### src/rtl/pcie_tx_pkg.sv
// ============================================================================
// Module  : pcie_tx_pkg
// Purpose : Shared types and field positions for the PCIE ingress word source.
// Revision: 1.0 - initial release
// ============================================================================
`default_nettype none

package pcie_tx_pkg;

  // Burst sequencer states
  typedef enum logic [1:0] {
    ST_IDLE  = 2'd0,
    ST_SEND  = 2'd1,
    ST_PAUSE = 2'd2
  } tx_state_t;

  // Word layout: {class, dest, payload}
  localparam int CLASS_MSB = 11;
  localparam int CLASS_LSB = 10;
  localparam int DEST_MSB  = 9;
  localparam int DEST_LSB  = 8;
  localparam int PAYLOAD_W = 8;

  localparam int NUM_DEST = 4;

  // Statistics index codes; 0..3 select a destination counter
  localparam logic [2:0] IDX_TOTAL = 3'd4;

  // Assemble one ingress word from its fields
  function automatic logic [11:0] pack_word(input logic [1:0] cls,
                                            input logic [1:0] dst,
                                            input logic [PAYLOAD_W-1:0] payload);
    return {cls, dst, payload};
  endfunction

endpackage

`default_nettype wire

### src/rtl/tx_stat_counters.sv
// ============================================================================
// Module  : tx_stat_counters
// Purpose : Per-destination and total sent-word counters with a req/idx
//           registered read port.
// Revision: 1.0 - initial release
// ============================================================================
`default_nettype none

module tx_stat_counters
  import pcie_tx_pkg::*;
#(
  parameter int CNT_W = 8
) (
  input  logic             clk,
  input  logic             reset,
  input  logic             inc,
  input  logic [1:0]       inc_dest,
  input  logic             req,
  input  logic [2:0]       idx,
  output logic [CNT_W-1:0] data,
  output logic             valid
);

  logic [CNT_W-1:0] cnt [NUM_DEST];
  logic [CNT_W-1:0] total;
  logic [CNT_W-1:0] rd_sel;

  // One wrapping counter per destination
  for (genvar d = 0; d < NUM_DEST; d++) begin : g_dest
    // Count words pushed toward destination d
    always_ff @(posedge clk) begin
      if (reset)
        cnt[d] <= '0;
      else if (inc && (inc_dest == 2'(d)))
        cnt[d] <= cnt[d] + CNT_W'(1);
    end
  end

  // Count every pushed word regardless of destination
  always_ff @(posedge clk) begin
    if (reset)
      total <= '0;
    else if (inc)
      total <= total + CNT_W'(1);
  end

  // Select the counter addressed by idx; unused codes read as zero
  always_comb begin
    rd_sel = '0;
    if (!idx[2])
      rd_sel = cnt[idx[1:0]];
    else if (idx == IDX_TOTAL)
      rd_sel = total;
  end

  // Register the read: value sampled before this cycle's increment, held until next read
  always_ff @(posedge clk) begin
    if (reset) begin
      data  <= '0;
      valid <= 1'b0;
    end else begin
      valid <= req;
      if (req)
        data <= rd_sel;
    end
  end

endmodule

`default_nettype wire

### src/rtl/pcie_word_tx.sv
// ============================================================================
// Module  : pcie_word_tx
// Purpose : Burst-command traffic source for the PCIE ingress FIFO, paced by
//           almost_full/full, with per-destination sent-word statistics.
// Revision: 1.0 - initial release
// ============================================================================
`default_nettype none

module pcie_word_tx
  import pcie_tx_pkg::*;
#(
  parameter int DATA_W = 12,
  parameter int LEN_W  = 4,
  parameter int CNT_W  = 8
) (
  input  logic              clk,
  input  logic              reset,
  input  logic              cmd_valid,
  output logic              cmd_ready,
  input  logic [1:0]        cmd_class,
  input  logic [1:0]        cmd_dest,
  input  logic [LEN_W-1:0]  cmd_len,
  input  logic [7:0]        cmd_seed,
  input  logic              abort,
  input  logic              fifo_almost_full,
  input  logic              fifo_full,
  output logic              push,
  output logic [DATA_W-1:0] data_out,
  output logic              busy,
  output logic              done,
  input  logic              req,
  input  logic [2:0]        idx,
  output logic [CNT_W-1:0]  data,
  output logic              valid
);

  // One extra bit so a zero length field can hold 2**LEN_W
  localparam int REM_W = LEN_W + 1;

  tx_state_t              state, state_nxt;
  logic [1:0]             cls, dst;
  logic [PAYLOAD_W-1:0]   payload;
  logic [REM_W-1:0]       remaining;
  logic                   load, send_word, end_burst;
  logic                   fifo_open;

  assign fifo_open = !fifo_almost_full && !fifo_full;

  // State register
  always_ff @(posedge clk) begin
    if (reset)
      state <= ST_IDLE;
    else
      state <= state_nxt;
  end

  // Next-state and control decode; abort takes priority over pushing
  always_comb begin
    state_nxt = state;
    load      = 1'b0;
    send_word = 1'b0;
    end_burst = 1'b0;
    cmd_ready = 1'b0;
    busy      = 1'b1;
    case (state)
      ST_IDLE: begin
        cmd_ready = 1'b1;
        busy      = 1'b0;
        if (cmd_valid) begin
          load      = 1'b1;
          state_nxt = ST_SEND;
        end
      end
      ST_SEND: begin
        if (abort) begin
          end_burst = 1'b1;
          state_nxt = ST_IDLE;
        end else if (fifo_open) begin
          send_word = 1'b1;
          if (remaining == REM_W'(1)) begin
            end_burst = 1'b1;
            state_nxt = ST_IDLE;
          end
        end else begin
          state_nxt = ST_PAUSE;
        end
      end
      ST_PAUSE: begin
        if (abort) begin
          end_burst = 1'b1;
          state_nxt = ST_IDLE;
        end else if (fifo_open) begin
          state_nxt = ST_SEND;
        end
      end
      default: begin
        state_nxt = ST_IDLE;
      end
    endcase
  end

  // Burst datapath and registered FIFO write port
  always_ff @(posedge clk) begin
    if (reset) begin
      cls       <= '0;
      dst       <= '0;
      payload   <= '0;
      remaining <= '0;
      push      <= 1'b0;
      data_out  <= '0;
      done      <= 1'b0;
    end else begin
      push <= send_word;
      done <= end_burst;
      if (load) begin
        cls       <= cmd_class;
        dst       <= cmd_dest;
        payload   <= cmd_seed;
        remaining <= (cmd_len == '0) ? REM_W'(1 << LEN_W) : {1'b0, cmd_len};
      end
      if (send_word) begin
        data_out  <= DATA_W'(pack_word(cls, dst, payload));
        payload   <= payload + PAYLOAD_W'(1);
        remaining <= remaining - REM_W'(1);
      end
    end
  end

  tx_stat_counters #(
    .CNT_W (CNT_W)
  ) u_stats (
    .clk      (clk),
    .reset    (reset),
    .inc      (push),
    .inc_dest (data_out[DEST_MSB:DEST_LSB]),
    .req      (req),
    .idx      (idx),
    .data     (data),
    .valid    (valid)
  );

endmodule

`default_nettype wire
### config.mk
export PLATFORM = ihp-sg13g2
export DESIGN_NAME = pcie_word_tx
export DESIGN_NICKNAME = d
export VERILOG_FILES = /design/src/rtl/pcie_tx_pkg.sv /design/src/rtl/tx_stat_counters.sv /design/src/rtl/pcie_word_tx.sv
export SDC_FILE = /design/constraint.sdc
export NUM_CORES = 1
export LEC_CHECK = 0
export ABC_CLOCK_PERIOD_IN_PS = 1000
export CORE_ASPECT_RATIO = 0.7
export CORE_MARGIN = 30
export CORE_UTILIZATION = 56
export CTS_CLUSTER_DIAMETER = 60
export DETAILED_ROUTE_END_ITERATION = 6
export DONT_BUFFER_PORTS = 1
export PLACE_DENSITY_LB_ADDON = 0.12
export SLEW_MARGIN = 30
export SYNTH_ARGS = -nofsm -noshare
export SYNTH_HDL_FRONTEND = slang
export SYNTH_HIERARCHICAL = 1
export SYNTH_SLANG_ARGS = --single-unit
### constraint.sdc
create_clock -name clk -period 1 [get_ports clk]
set_input_delay 0.2 -clock clk [delete_from_list [all_inputs] [get_ports clk]]
set_output_delay 0.2 -clock clk [all_outputs]
set_load 0.02 [all_outputs]
Word-level counts from Yosys, hierarchy flattened
Memory sizes are Yosys's and may differ from the RTL's.
Cells that the tools add are included.
- register bits after elaboration: 50
- memories: 1
- memory bits (writable): 32
- memories (memory ; depth ; width ; rd ports ; clocked after memory_dff ; wr ports ; line ; text):
    u_stats.cnt ; 4 ; 8 ; 5 ; 0 ; 4 ; tx_stat_counters.sv:24 ; logic [CNT_W-1:0] cnt [NUM_DEST];
- reductions and logical operators: 12
- mux-type cells: 44
- equality and inequality tests: 10
- bitwise operators: 4
- add/sub/neg operators: 7
- operators by type and width (cell ; number):
    two-way mux 8 bit ; 8
    adder 8 x 1 -> 8 bit, second input constant ; 6
    two-way mux 1 bit ; 25
    two-way mux 5 bit ; 3
    two-way mux 2 bit ; 6
    equality test 2 bit, second input constant ; 3
    one-hot mux 2 bit (3 select lines) ; 1
    equality test 5 x 1 -> 1 bit, second input constant ; 1
    logical AND 1 bit ; 5
    subtractor 5 x 1 -> 5 bit, second input constant ; 1
    equality test 2 x 1 -> 1 bit, second input constant ; 2
    zero test 2 bit ; 2
    zero test 4 bit ; 1
    inequality test 4 bit, second input constant ; 1
    OR 1 bit ; 4
    equality test 3 bit, second input constant ; 1
    inequality test 3 bit, second input constant ; 1
    AND reduction 3 bit ; 1
    zero test 1 bit ; 2
    inequality test 2 bit, second input constant ; 1
    one-hot mux 1 bit (2 select lines) ; 1
    nonzero test 2 bit ; 1

Depth between registers and ports, before layout
Gate-level depths: netlist of the first run.
- depth in word-level cells: 6
- mapped depth: 7
- mapped depth without buffers: 5

Modules after synthesis
Netlist of the first run, hierarchy kept.
- modules (own cells, without submodules) (module ; times used ; area each (um^2) ; cells an instance):
    tx_stat_counters ; 1 ; 4927.6 ; 288
    pcie_word_tx ; 1 ; 2951.8 ; 185

Worst setup path after synthesis of the first run
Ideal clock, no wire load.
- path type: register to register
- from: reg state[1]
- to: reg payload[7]
- clock period less this slack: 1.043 ns
- required time: 0.862 ns
- path slack: -0.043 ns
- arrival: 0.905 ns
- stages on the path, launching flop included: 6
- cell sequence: dfrbpq_1 -> nor2_1 -> nand2_1 -> o21ai_1 -> o21ai_1 -> a221oi_1
- word-level cells in the longest chain between the ends: 3
- elaborated cells on any way between the ends: 6
- RTL lines (what ; line ; text):
    from (decl) ; pcie_word_tx.sv:40 ; tx_state_t state, state_nxt;
    from (signal assigned) ; pcie_word_tx.sv:54 ; state <= state_nxt;
    equality test 2 x 1 -> 1 bit or zero test 2 bit (tied branches) ; pcie_word_tx.sv:65 ; case (state)
    two-way mux 1 bit ; pcie_word_tx.sv:65 ;
    two-way mux 8 bit or nonzero test 2 bit (tied branches) ; - ;
    to (signal assigned) ; pcie_word_tx.sv:118 ; payload <= cmd_seed;
    to (signal assigned) ; pcie_word_tx.sv:123 ; payload <= payload + PAYLOAD_W'(1);
    to (decl) ; pcie_word_tx.sv:42 ; logic [PAYLOAD_W-1:0] payload;
Parallel ways exist; a longest one is shown, timed or not.
A chain may end at the register's enable or synchronous reset.

Worst setup path after layout of the first run
- from: reg state[0]
- to: reg remaining[2]
- word-level cells in the longest chain between the ends: 3
- elaborated cells on any way between the ends: 6
- RTL lines (what ; line ; text):
    equality test 2 x 1 -> 1 bit or zero test 2 bit (tied branches) ; pcie_word_tx.sv:65 ;
    two-way mux 1 bit ; pcie_word_tx.sv:65 ;
    two-way mux 5 bit or nonzero test 2 bit (tied branches) ; - ;
    to (signal assigned) ; pcie_word_tx.sv:119 ; remaining <= (cmd_len == '0) ? REM_W'(1 << LEN_W) : {1'b0, cmd_len};
    to (signal assigned) ; pcie_word_tx.sv:124 ; remaining <= remaining - REM_W'(1);
    to (decl) ; pcie_word_tx.sv:43 ; logic [REM_W-1:0] remaining;
Parallel ways exist; a longest one is shown, timed or not.

==> summary.log, run 1 <==
INFO  floorplanning  initial_core_util=0.568
INFO  drt            wire_per_inst=25.3um
INFO  sta            fin_crit=1.01ns
INFO  cts            cts_made_buffers=17
INFO  status         run_status=complete, but fails checks
INFO  critical_path  timing.critical_path.buf_inv=2
INFO  sta            fin_hold_ws=0.0261ns
INFO  synth          synth_cell_type_count=35
INFO  critical_path  endpoint_kind=register
INFO  critical_path  worstPathArrival=1.18ns
INFO  finish         final_cell_mix=82 x sg13g2_tiehi, 79 x sg13g2_dfrbpq_1, 55 x sg13g2_buf_1
INFO  drt            detail_route.drc_violations=0
INFO  critical_path  worstPathCellList=buf_2 > nor2_2 > and2_2 > nor2_2 > buf_1 > nand2_1 > a21oi_1
INFO  cts            cts_max_level=4
INFO  finish         fillers=628
INFO  finish         total_nets_final=659
INFO  synth          yosys_warnings=4
INFO  synth          synth.top_cells.by_area=sg13g2_dfrbpq_1 51%, sg13g2_nand2_1 5.3%, sg13g2_a21oi_1 5.0%
INFO  synth          syn_area_per_cell=16.7um2
INFO  grt            grt_start_max_net_pins=23
INFO  cts            worst_setup_hold_path_clk_slew=0.03ns
INFO  place          place_congestion=0.484
INFO  grt            global_route.usage.metal2=0.158
INFO  synth          synth_seq_area_share=0.510
INFO  critical_path  crit_required=1.16ns
INFO  status         violated_checks=fanout limit, setup timing
INFO  floorplanning  count_of_pins_on_the_block_boundary=51
INFO  critical_path  critical_path.slowest_cell=sg13g2_nor2_2
INFO  sta            max_fanout_violation_count=1
INFO  grt            grt_use_metal3=0.111
INFO  floorplanning  chipHeight=159um
INFO  critical_path  critPathMostFrequentCell=sg13g2_nor2_2
INFO  synth          post-synth-top-area-fraction=0.510
INFO  pwr            p_leak=298nW
INFO  sta            timing.final.setup_violations=4
INFO  floorplanning  fp.dieArea=32100um2
INFO  place          placed_cell_area=8780um2
INFO  cts            clkLatencyLatePin=0.29ns
INFO  sta            fin_tns_setup=-0.0343ns
INFO  synth          synth_seq_cells=82
INFO  sta            report.final.slew_viol_count=0
INFO  pwr            power.density=839nW/um2
INFO  synth          ys.flop_type=sg13g2_dfrbpq_1
INFO  cts            clock_tree.root_cell=sg13g2_buf_8
INFO  drt            vias=3741
INFO  grt            grt_pass1_wl=24700um
INFO  sta            timing_worst_slew_pin_value=0.265ns
INFO  finish         final_common_cell=sg13g2_tiehi
INFO  finish         area_growth=27.7%
INFO  drt            final_wl=16300um
INFO  sta            slew_headroom=0.894
INFO  grt            global_route.overflow_total=0
INFO  grt            metal4_usage=0
INFO  grt            grt_pass1_vias=3736
INFO  hold_path      min_path_type=in2reg
INFO  grt            globalRouteTotalUtil=0.0660
INFO  synth          syn_inst=473
INFO  critical_path  worst_path_dominant_cell_family=simple AND/OR/NAND/NOR gates
INFO  pwr            peakVddDrop=12500uV
INFO  cts            cts_num_sinks=82
INFO  critical_path  path_max_fanout=8
INFO  floorplanning  tapcell.inserted=0
INFO  critical_path  start_kind=register
INFO  finish         fraction_of_final_layout_cells_sized_beyond_drive_strength_1=0.105
INFO  sta            finalHoldViolations=0
INFO  synth          synth.cell_area=7880um2
INFO  sta            fin_ws=-0.0111ns
INFO  floorplanning  row_count=26
INFO  grt            grt_antenna_before_repair=0
INFO  floorplanning  floorplan.core_area=13900um2
INFO  finish         num_antenna_cells=0
INFO  cts            tritoncts=built
INFO  sta            layout_worst_path_cycle_share=1.01
INFO  sta            max_clock_freq=0.989GHz
INFO  critical_path  slowest_delay=0.19ns
INFO  finish         post-route-cell-area=10100um2
INFO  grt            grt.busiest_layer=Metal2
INFO  critical_path  critPathKind=reg2reg
INFO  sta            timing.clock.skew=0.00551ns
INFO  cts            clock_tree.buffer_depth=2
INFO  synth          post_synthesis_cell_type_with_the_largest_combined_area=sg13g2_dfrbpq_1
INFO  place          portBuffers=0
INFO  drt            detailedRoute.firstPassIterationCount=4
INFO  job            drv.max_cap_violation_count=0
INFO  drt            drt-vias-per-instance=5.80
INFO  sta            rsz_0062_raised_after_global_routing=true
INFO  floorplanning  dieWidth=202um
INFO  drt            antenna_violating_nets_post_route=0
INFO  place          place_hpwl=11100um
INFO  drt            drt_iter0_drc=262
INFO  finish         finalCoreUtilization=0.726
## through the flow
stage	power, mW	instances	setup WS [ns]
after detailed placement	4.84	587	-0.0655
after floorplan	4.82	553	-0.00507
final	8.44	645	-0.0111
after CTS	8.46	628	-0.0126
after global routing	8.67	645	-0.0737
after global placement	4.83	587	-0.00862
## cell families after synthesis
| logic type | share of synthesized area |
|---|---|
| compound gates | 0.101 |
| mux | 0.0414 |
| buf+inv | 0.0396 |
| flops | 0.510 |
| other cells | 0.00184 |
| xor+xnor | 0.0516 |
| simple gates | 0.255 |
## cell type report
class | count | area, um2 | area share
timing repair buffer | 86 | 902 | 0.0896
sequential | 82 | 4020 | 0.400
clock buffer | 17 | 749 | 0.0745
clock inverter | 14 | 76.2 | 0.00757
inverter | 15 | 94.3 | 0.00938
multi-input combinational | 349 | 3620 | 0.360
tie | 82 | 595 | 0.0591
## cells in the mapped netlist, drive strengths merged, types with 11 or more instances
| master | instances |
|---|---|
| a21oi | 43 |
| xor2 | 18 |
| a22oi | 13 |
| o21ai | 20 |
| mux2 | 18 |
| nor2b | 11 |
| nor2 | 52 |
| nor3 | 20 |
| buf | 25 |
| inv | 15 |
| dfrbpq | 82 |
| nand2 | 57 |
| nand4 | 11 |
| nand3b | 15 |
## state kept, by name, summed over array words and instances (netlist names)
| name | flops |
|---|---|
| u_stats/cnt | 32 |
| data_out | 12 |
| remaining | 5 |
| dst | 2 |
| u_stats/data | 8 |
| push | 1 |
| done | 1 |
| u_stats/total | 8 |
| u_stats/valid | 1 |
| state | 2 |
| payload | 8 |
| cls | 2 |
## metal layers
metal   up-vias  wire [um]
Metal5        -         35
Metal1     1949          -
Metal2     1707       8670
Metal3       83       7200
Metal4        2        393
## timing repair
action                                  CTS  global route
endpoints found under the hold margin     9             0
setup buffers                             1            10
endpoints found under the setup margin    9            45
pin swaps                                 7            21
gates resized for setup                  11            25
hold buffers                              9             0
## report_power, final
| part | switching (mW) | total [mW] | internal (mW) |
|---|---|---|---|
| registers | 0.0421 | 4.57 | 4.52 |
| clock network | 1.10 | 3.53 | 2.43 |
| logic | 0.196 | 0.343 | 0.147 |
## final timing paths
path	start	end	slack (ns)	depth (start not counted)
worst max-delay path	state[0]	remaining[2]	-0.01	7
worst min-delay path	req	u_stats/data[0]	0.03	2
worst max register to register	state[0]	remaining[2]	-0.01	7
worst min register to register	cls[0]	data_out[10]	0.30	2
(Power assumes the default switching activity.)
==> run 2, diff against run 1 <==
--- a/config.mk
+++ b/config.mk
@@ -12,6 +12,7 @@
 export CTS_CLUSTER_DIAMETER = 60
 export DETAILED_ROUTE_END_ITERATION = 6
 export DONT_BUFFER_PORTS = 1
+export HOLD_SLACK_MARGIN = 0.08
 export PLACE_DENSITY_LB_ADDON = 0.12
 export SLEW_MARGIN = 30
 export SYNTH_ARGS = -nofsm -noshare
==> summary.log, run 2 (synthesis results as in run 1) <==
INFO  sta            slew_headroom=0.899
INFO  cts            cts_made_buffers=17
INFO  drt            wl_metal3=6610um
INFO  pwr            power.net_switching=1.31mW
INFO  floorplanning  initial_core_util=0.568
INFO  place          place_congestion=0.484
INFO  drt            antenna_violating_nets_post_route=0
INFO  floorplanning  dieWidth=202um
INFO  floorplanning  floorplan.core_area=13900um2
INFO  cts            cts_num_sinks=82
INFO  job            drv.max_cap_violation_count=0
INFO  drt            detailedRoute.firstPassIterationCount=5
INFO  drt            wl_metal2=8070um
INFO  cts            cts_max_level=4
INFO  critical_path  worst_r2r_startpoint=payload[2]
INFO  drt            drt-vias-per-instance=5.67
INFO  cts            worst_setup_hold_path_clk_slew=0.03ns
INFO  critical_path  start_kind=register
INFO  status         run_status=complete, but fails checks
INFO  floorplanning  row_count=26
INFO  sta            fin_crit=1.01ns
INFO  grt            grt_pass1_vias=3730
INFO  sta            rsz_0062_raised_after_global_routing=true
INFO  finish         number_of_flip_flops_under_the_largest_register_name=32
INFO  grt            global_route.overflow_total=0
INFO  sta            report.final.slew_viol_count=0
INFO  pwr            peakVddDrop=12500uV
INFO  hold_path      min_path_type=in2reg
INFO  hold_path      hold_depth=1
INFO  cts            clock_tree.root_cell=sg13g2_buf_8
INFO  cts            clkLatencyLatePin=0.29ns
INFO  finish         area_growth=28.3%
INFO  floorplanning  chipHeight=159um
INFO  floorplanning  tapcell.inserted=0
INFO  finish         final_cell_mix=82 x sg13g2_tiehi, 78 x sg13g2_dfrbpq_1, 54 x sg13g2_nand2_1
INFO  sta            max_clock_freq=0.987GHz
INFO  sta            timing_worst_slew_pin_value=0.252ns
INFO  grt            grt_pass1_wl=23800um
INFO  pwr            power.density=832nW/um2
INFO  drt            detail_route.drc_violations=0
INFO  critical_path  endpoint_kind=register
INFO  drt            final_wl=15100um
INFO  finish         final_common_cell=sg13g2_tiehi
INFO  hold_path      min_to=remaining[3]
INFO  drt            wire_per_inst=23.4um
INFO  sta            fin_hold_ws=-0.0351ns
INFO  pwr            relative_contribution_of_the_clock_network_to_total_power=0.419
INFO  finish         fraction_of_final_layout_cells_sized_beyond_drive_strength_1=0.105
INFO  finish         registers.top_by_ff_count=u_stats/cnt
INFO  drt            vias=3661
INFO  status         violated_checks=hold timing, fanout limit, setup timing
INFO  pwr            combPwrFrac=0.038
INFO  pwr            cellInternalPower=7.11mW
INFO  sta            fin_ws=-0.0134ns
INFO  cts            tritoncts=built
INFO  sta            timing.clock.skew=0.00497ns
INFO  place          placed_cell_area=8780um2
INFO  cts            clock_tree.buffer_depth=2
INFO  critical_path  worstPathArrival=1.16ns
INFO  sta            timing.final.setup_violations=1
INFO  drt            drt_iter0_drc=203
INFO  floorplanning  count_of_pins_on_the_block_boundary=51
INFO  finish         num_antenna_cells=0
INFO  grt            grt_start_max_net_pins=79
INFO  pwr            p_leak=297nW
INFO  critical_path  critPathKind=reg2reg
INFO  finish         total_nets_final=660
INFO  critical_path  path_max_fanout=2
INFO  pwr            seq_power_share=0.543
INFO  sta            finalHoldViolations=41
INFO  pwr            net_switching_fraction_of_the_power=0.155
INFO  critical_path  crit_required=1.15ns
INFO  floorplanning  fp.dieArea=32100um2
INFO  finish         post-route-cell-area=10100um2
INFO  critical_path  regToRegSetupSlack=-0.01ns
INFO  critical_path  rr_worst_depth=5
INFO  sta            max_fanout_violation_count=1
INFO  finish         layout_top_registers=u_stats/cnt x32, data_out x12
INFO  critical_path  r2r_end=payload[7]
INFO  grt            grt_antenna_before_repair=0
INFO  grt            globalRouteTotalUtil=0.0628
INFO  place          place_hpwl=11100um
INFO  place          portBuffers=0
INFO  drt            route.metal4.wl=394um
INFO  hold_path      hold_path_startpoint=reset
INFO  sta            layout_worst_path_cycle_share=1.01
-- run 2: metrics by stage --
stage / std cells / TNS [ns] / power, mW / utilization / setup WS [ns]
2_1_floorplan: 553 / -0.00507 / 4.82 / - / -0.00507
3_3_place_gp: 587 / -0.0196 / 4.83 / 0.633 / -0.00862
3_5_place_dp: 587 / -0.361 / 4.84 / 0.633 / -0.0655
4_1_cts: 630 / -0.0126 / 8.44 / 0.709 / -0.0126
5_1_grt: 646 / -0.474 / 8.66 / 0.729 / -0.0597
6_report: 646 / -0.0134 / 8.42 / 0.729 / -0.0134
-- run 2: critical path, cell delays in order (launching register included) --
cell,delay [ns]
sg13g2_dfrbpq_1,0.18
sg13g2_and4_2,0.19
sg13g2_nand4_1,0.12
sg13g2_o21ai_1,0.15
sg13g2_o21ai_1,0.08
sg13g2_a221oi_1,0.14
-- run 2: how the worst max path moves through the flow --
stage,from,to,slack [ns],depth (start not counted)
final,payload[2],payload[7],-0.01,5
after global placement,fifo_almost_full,remaining[4],-0.009,6
after CTS,state[0],busy,-0.01,4
after floorplan,payload[1],payload[7],-0.005,5
after detailed placement,fifo_almost_full,remaining[4],-0.07,6
after global routing,state[0],remaining[3],-0.06,7
-- run 2: layout make-up --
cell class | count | area [um2]
flip-flops and latches | 82 | 4020
fillers | 627 | 3760
multi-input cells | 349 | 3610
repair buffers | 87 | 967
clock buffers | 17 | 749
tie cells | 82 | 595
inverters | 15 | 94.3
clock inverters | 14 | 76.2
-- run 2: what timing repair did --
| action | 4_1_cts | 5_1_grt |
|---|---|---|
| gates resized for setup | 11 | 22 |
| hold buffers | 11 | 6 |
| endpoints found under the hold margin | 63 | 36 |
| pin swaps | 7 | 17 |
| endpoints found under the setup margin | 9 | 44 |
| setup buffers | 1 | 8 |
-- run 2: per-layer routing --
metal | up-vias | share of wire | GRT usage
Metal5 | - | 0.0023 | 0
Metal4 | 2 | 0.026 | 0
Metal3 | 78 | 0.44 | 0.104
Metal2 | 1628 | 0.53 | 0.152
Metal1 | 1953 | - | -
-- run 2: power by group through the flow --
stage	clock network, mW	logic, mW	registers (mW)
after detailed placement	0	0.238	4.61
after global routing	3.72	0.360	4.57
after floorplan	0	0.220	4.60
after CTS	3.59	0.284	4.57
final	3.53	0.324	4.57
after global placement	0	0.232	4.60
==> run 3, diff against run 2 <==
--- a/config.mk
+++ b/config.mk
@@ -13,7 +13,7 @@
 export DETAILED_ROUTE_END_ITERATION = 6
 export DONT_BUFFER_PORTS = 1
 export HOLD_SLACK_MARGIN = 0.08
-export PLACE_DENSITY_LB_ADDON = 0.12
+export PLACE_DENSITY = 0.77
 export SLEW_MARGIN = 30
 export SYNTH_ARGS = -nofsm -noshare
 export SYNTH_HDL_FRONTEND = slang
==> summary.log, run 3 (synthesis results as in run 1) <==
INFO  finish         registers.top_by_ff_count=u_stats/cnt
INFO  drt            detail_route.drc_violations=0
INFO  sta            finalHoldViolations=0
INFO  floorplanning  fp.dieArea=32100um2
INFO  critical_path  path_max_fanout=5
INFO  drt            wl_metal2=8450um
INFO  critical_path  worstPathArrival=1.19ns
INFO  floorplanning  count_of_pins_on_the_block_boundary=51
INFO  grt            global_route.overflow_total=0
INFO  floorplanning  row_count=26
INFO  finish         instances_no_fill=653
INFO  finish         final-seq-area=4020um2
INFO  sta            timing_worst_slew_pin_value=0.255ns
INFO  finish         finalCoreUtilization=0.739
INFO  drt            detailedRoute.firstPassIterationCount=4
INFO  cts            clock_tree.buffer_depth=2
INFO  sta            max_fanout_violation_count=3
INFO  sta            fin_ws=-0.0415ns
INFO  finish         total_nets_final=667
INFO  sta            rsz_0062_raised_after_global_routing=true
INFO  place          dpl_worst_slack=-0.0330ns
INFO  critical_path  critPathKind=reg2reg
INFO  floorplanning  chipHeight=159um
INFO  sta            fin_crit=1.04ns
INFO  sta            timing.clock.skew=0.0119ns
INFO  grt            grt_antenna_before_repair=0
INFO  place          placed_cells_incl_taps=591
INFO  cts            tritoncts=built
INFO  drt            vias=3752
INFO  finish         fillers=609
INFO  finish         final_common_cell=sg13g2_tiehi
INFO  pwr            power.density=828nW/um2
INFO  critical_path  start_kind=register
INFO  pwr            peakVddDrop=25700uV
INFO  status         violated_checks=fanout limit, setup timing
INFO  cts            cts_num_sinks=82
INFO  place          portBuffers=0
INFO  floorplanning  initial_core_util=0.568
INFO  finish         multi_input_area=3640um2
INFO  drt            wire_per_inst=24.4um
INFO  place          place_hpwl=11200um
INFO  status         run_status=complete, but fails checks
INFO  finish         final_cell_mix=82 x sg13g2_tiehi, 79 x sg13g2_dfrbpq_1, 55 x sg13g2_nand2_1
INFO  sta            report.final.slew_viol_count=0
INFO  sta            max_clock_freq=0.960GHz
INFO  grt            globalRouteTotalUtil=0.0629
INFO  drt            route.metal4.wl=479um
INFO  cts            cts_made_buffers=17
INFO  drt            drt_iter0_drc=294
INFO  finish         area_growth=30.0%
INFO  critical_path  endpoint_kind=register
INFO  drt            antenna_violating_nets_post_route=0
INFO  floorplanning  floorplan.core_area=13900um2
INFO  cts            clock_tree.root_cell=sg13g2_buf_8
INFO  drt            final_wl=15900um
INFO  drt            wl_metal3=6980um
INFO  cts            cts_max_level=4
INFO  cts            worst_setup_hold_path_clk_slew=0.03ns
INFO  sta            layout_worst_path_cycle_share=1.04
INFO  floorplanning  dieWidth=202um
INFO  finish         fraction_of_final_layout_cells_sized_beyond_drive_strength_1=0.107
INFO  floorplanning  tapcell.inserted=0
INFO  finish         layout_top_registers=u_stats/cnt x32, data_out x12
INFO  drt            drt-vias-per-instance=5.75
INFO  grt            grt_pass1_vias=3802
INFO  place          place_congestion=0.494
INFO  finish         num_antenna_cells=0
INFO  hold_path      min_path_type=in2reg
INFO  job            drv.max_cap_violation_count=0
INFO  grt            grt_start_max_net_pins=79
INFO  sta            timing.final.setup_violations=3
INFO  pwr            p_leak=293nW
INFO  critical_path  crit_required=1.15ns
INFO  cts            clkLatencyLatePin=0.30ns
INFO  sta            slew_headroom=0.898
INFO  grt            grt_pass1_wl=23900um
INFO  finish         number_of_flip_flops_under_the_largest_register_name=32
run 3: cell types whose count changed in the layout (fill, tap and decap cells not counted), sizes merged:
| cell | delta |
|---|---|
| buf | +5 |
| dlygate4sd3 | +2 |
run 3: repair_timing:
item	4_1_cts	5_1_grt
hold buffers	9	11
hold endpoints to repair	63	62
setup buffers	2	7
pin swaps	3	13
setup endpoints to repair	18	33
gates resized for setup	16	19
run 3: final timing paths:
check | from | end | slack, ns | cells past startpoint
max reg2reg | state[0] | payload[6] | -0.04 | 7
min | reset | remaining[4] | 0.08 | 3
max | state[0] | payload[6] | -0.04 | 7
min reg2reg | cls[0] | data_out[10] | 0.29 | 2
run 3: area by class of cell:
| type | count | area share |
|---|---|---|
| clock inverters | 14 | 0.00744 |
| tie cells | 82 | 0.0581 |
| flip-flops and latches | 82 | 0.393 |
| clock buffers | 17 | 0.0731 |
| repair buffers | 94 | 0.105 |
| multi-input cells | 349 | 0.355 |
| inverters | 15 | 0.00921 |
run 3: where the power goes:
part	switching, mW	internal [mW]	total [mW]
registers	0.0429	4.52	4.57
logic	0.204	0.168	0.372
clock network	1.11	2.43	3.54
total	1.36	7.12	8.48
run 3: worst max-delay path, cell delays in order (launching register included):
cell and delay [ns]:
sg13g2_dfrbpq_2 0.19, sg13g2_nor2b_2 0.12, sg13g2_nand3_1 0.11, sg13g2_buf_4 0.13
sg13g2_buf_8 0.08, sg13g2_nor3_2 0.09, sg13g2_nor3_2 0.06, sg13g2_nor4_2 0.12
run 3: stage by stage:
step	hold WS (ns)	TNS [ns]	cell area (um2)	power [mW]
after floorplan	0.261	-0.00507	8520	4.82
after global placement	0.274	0	8780	4.84
after detailed placement	0.274	-0.298	8780	4.84
after CTS	-0.0140	-0.0154	9840	8.43
after global routing	0.0757	-0.586	10200	8.68
final	0.0751	-0.0671	10200	8.48
run 3: routing by layer:
layer / part of all wire / GRT usage
Metal2: 0.53 / 0.158
Metal3: 0.44 / 0.100
Metal4: 0.030 / 0.000405
Metal5: 0 / 0
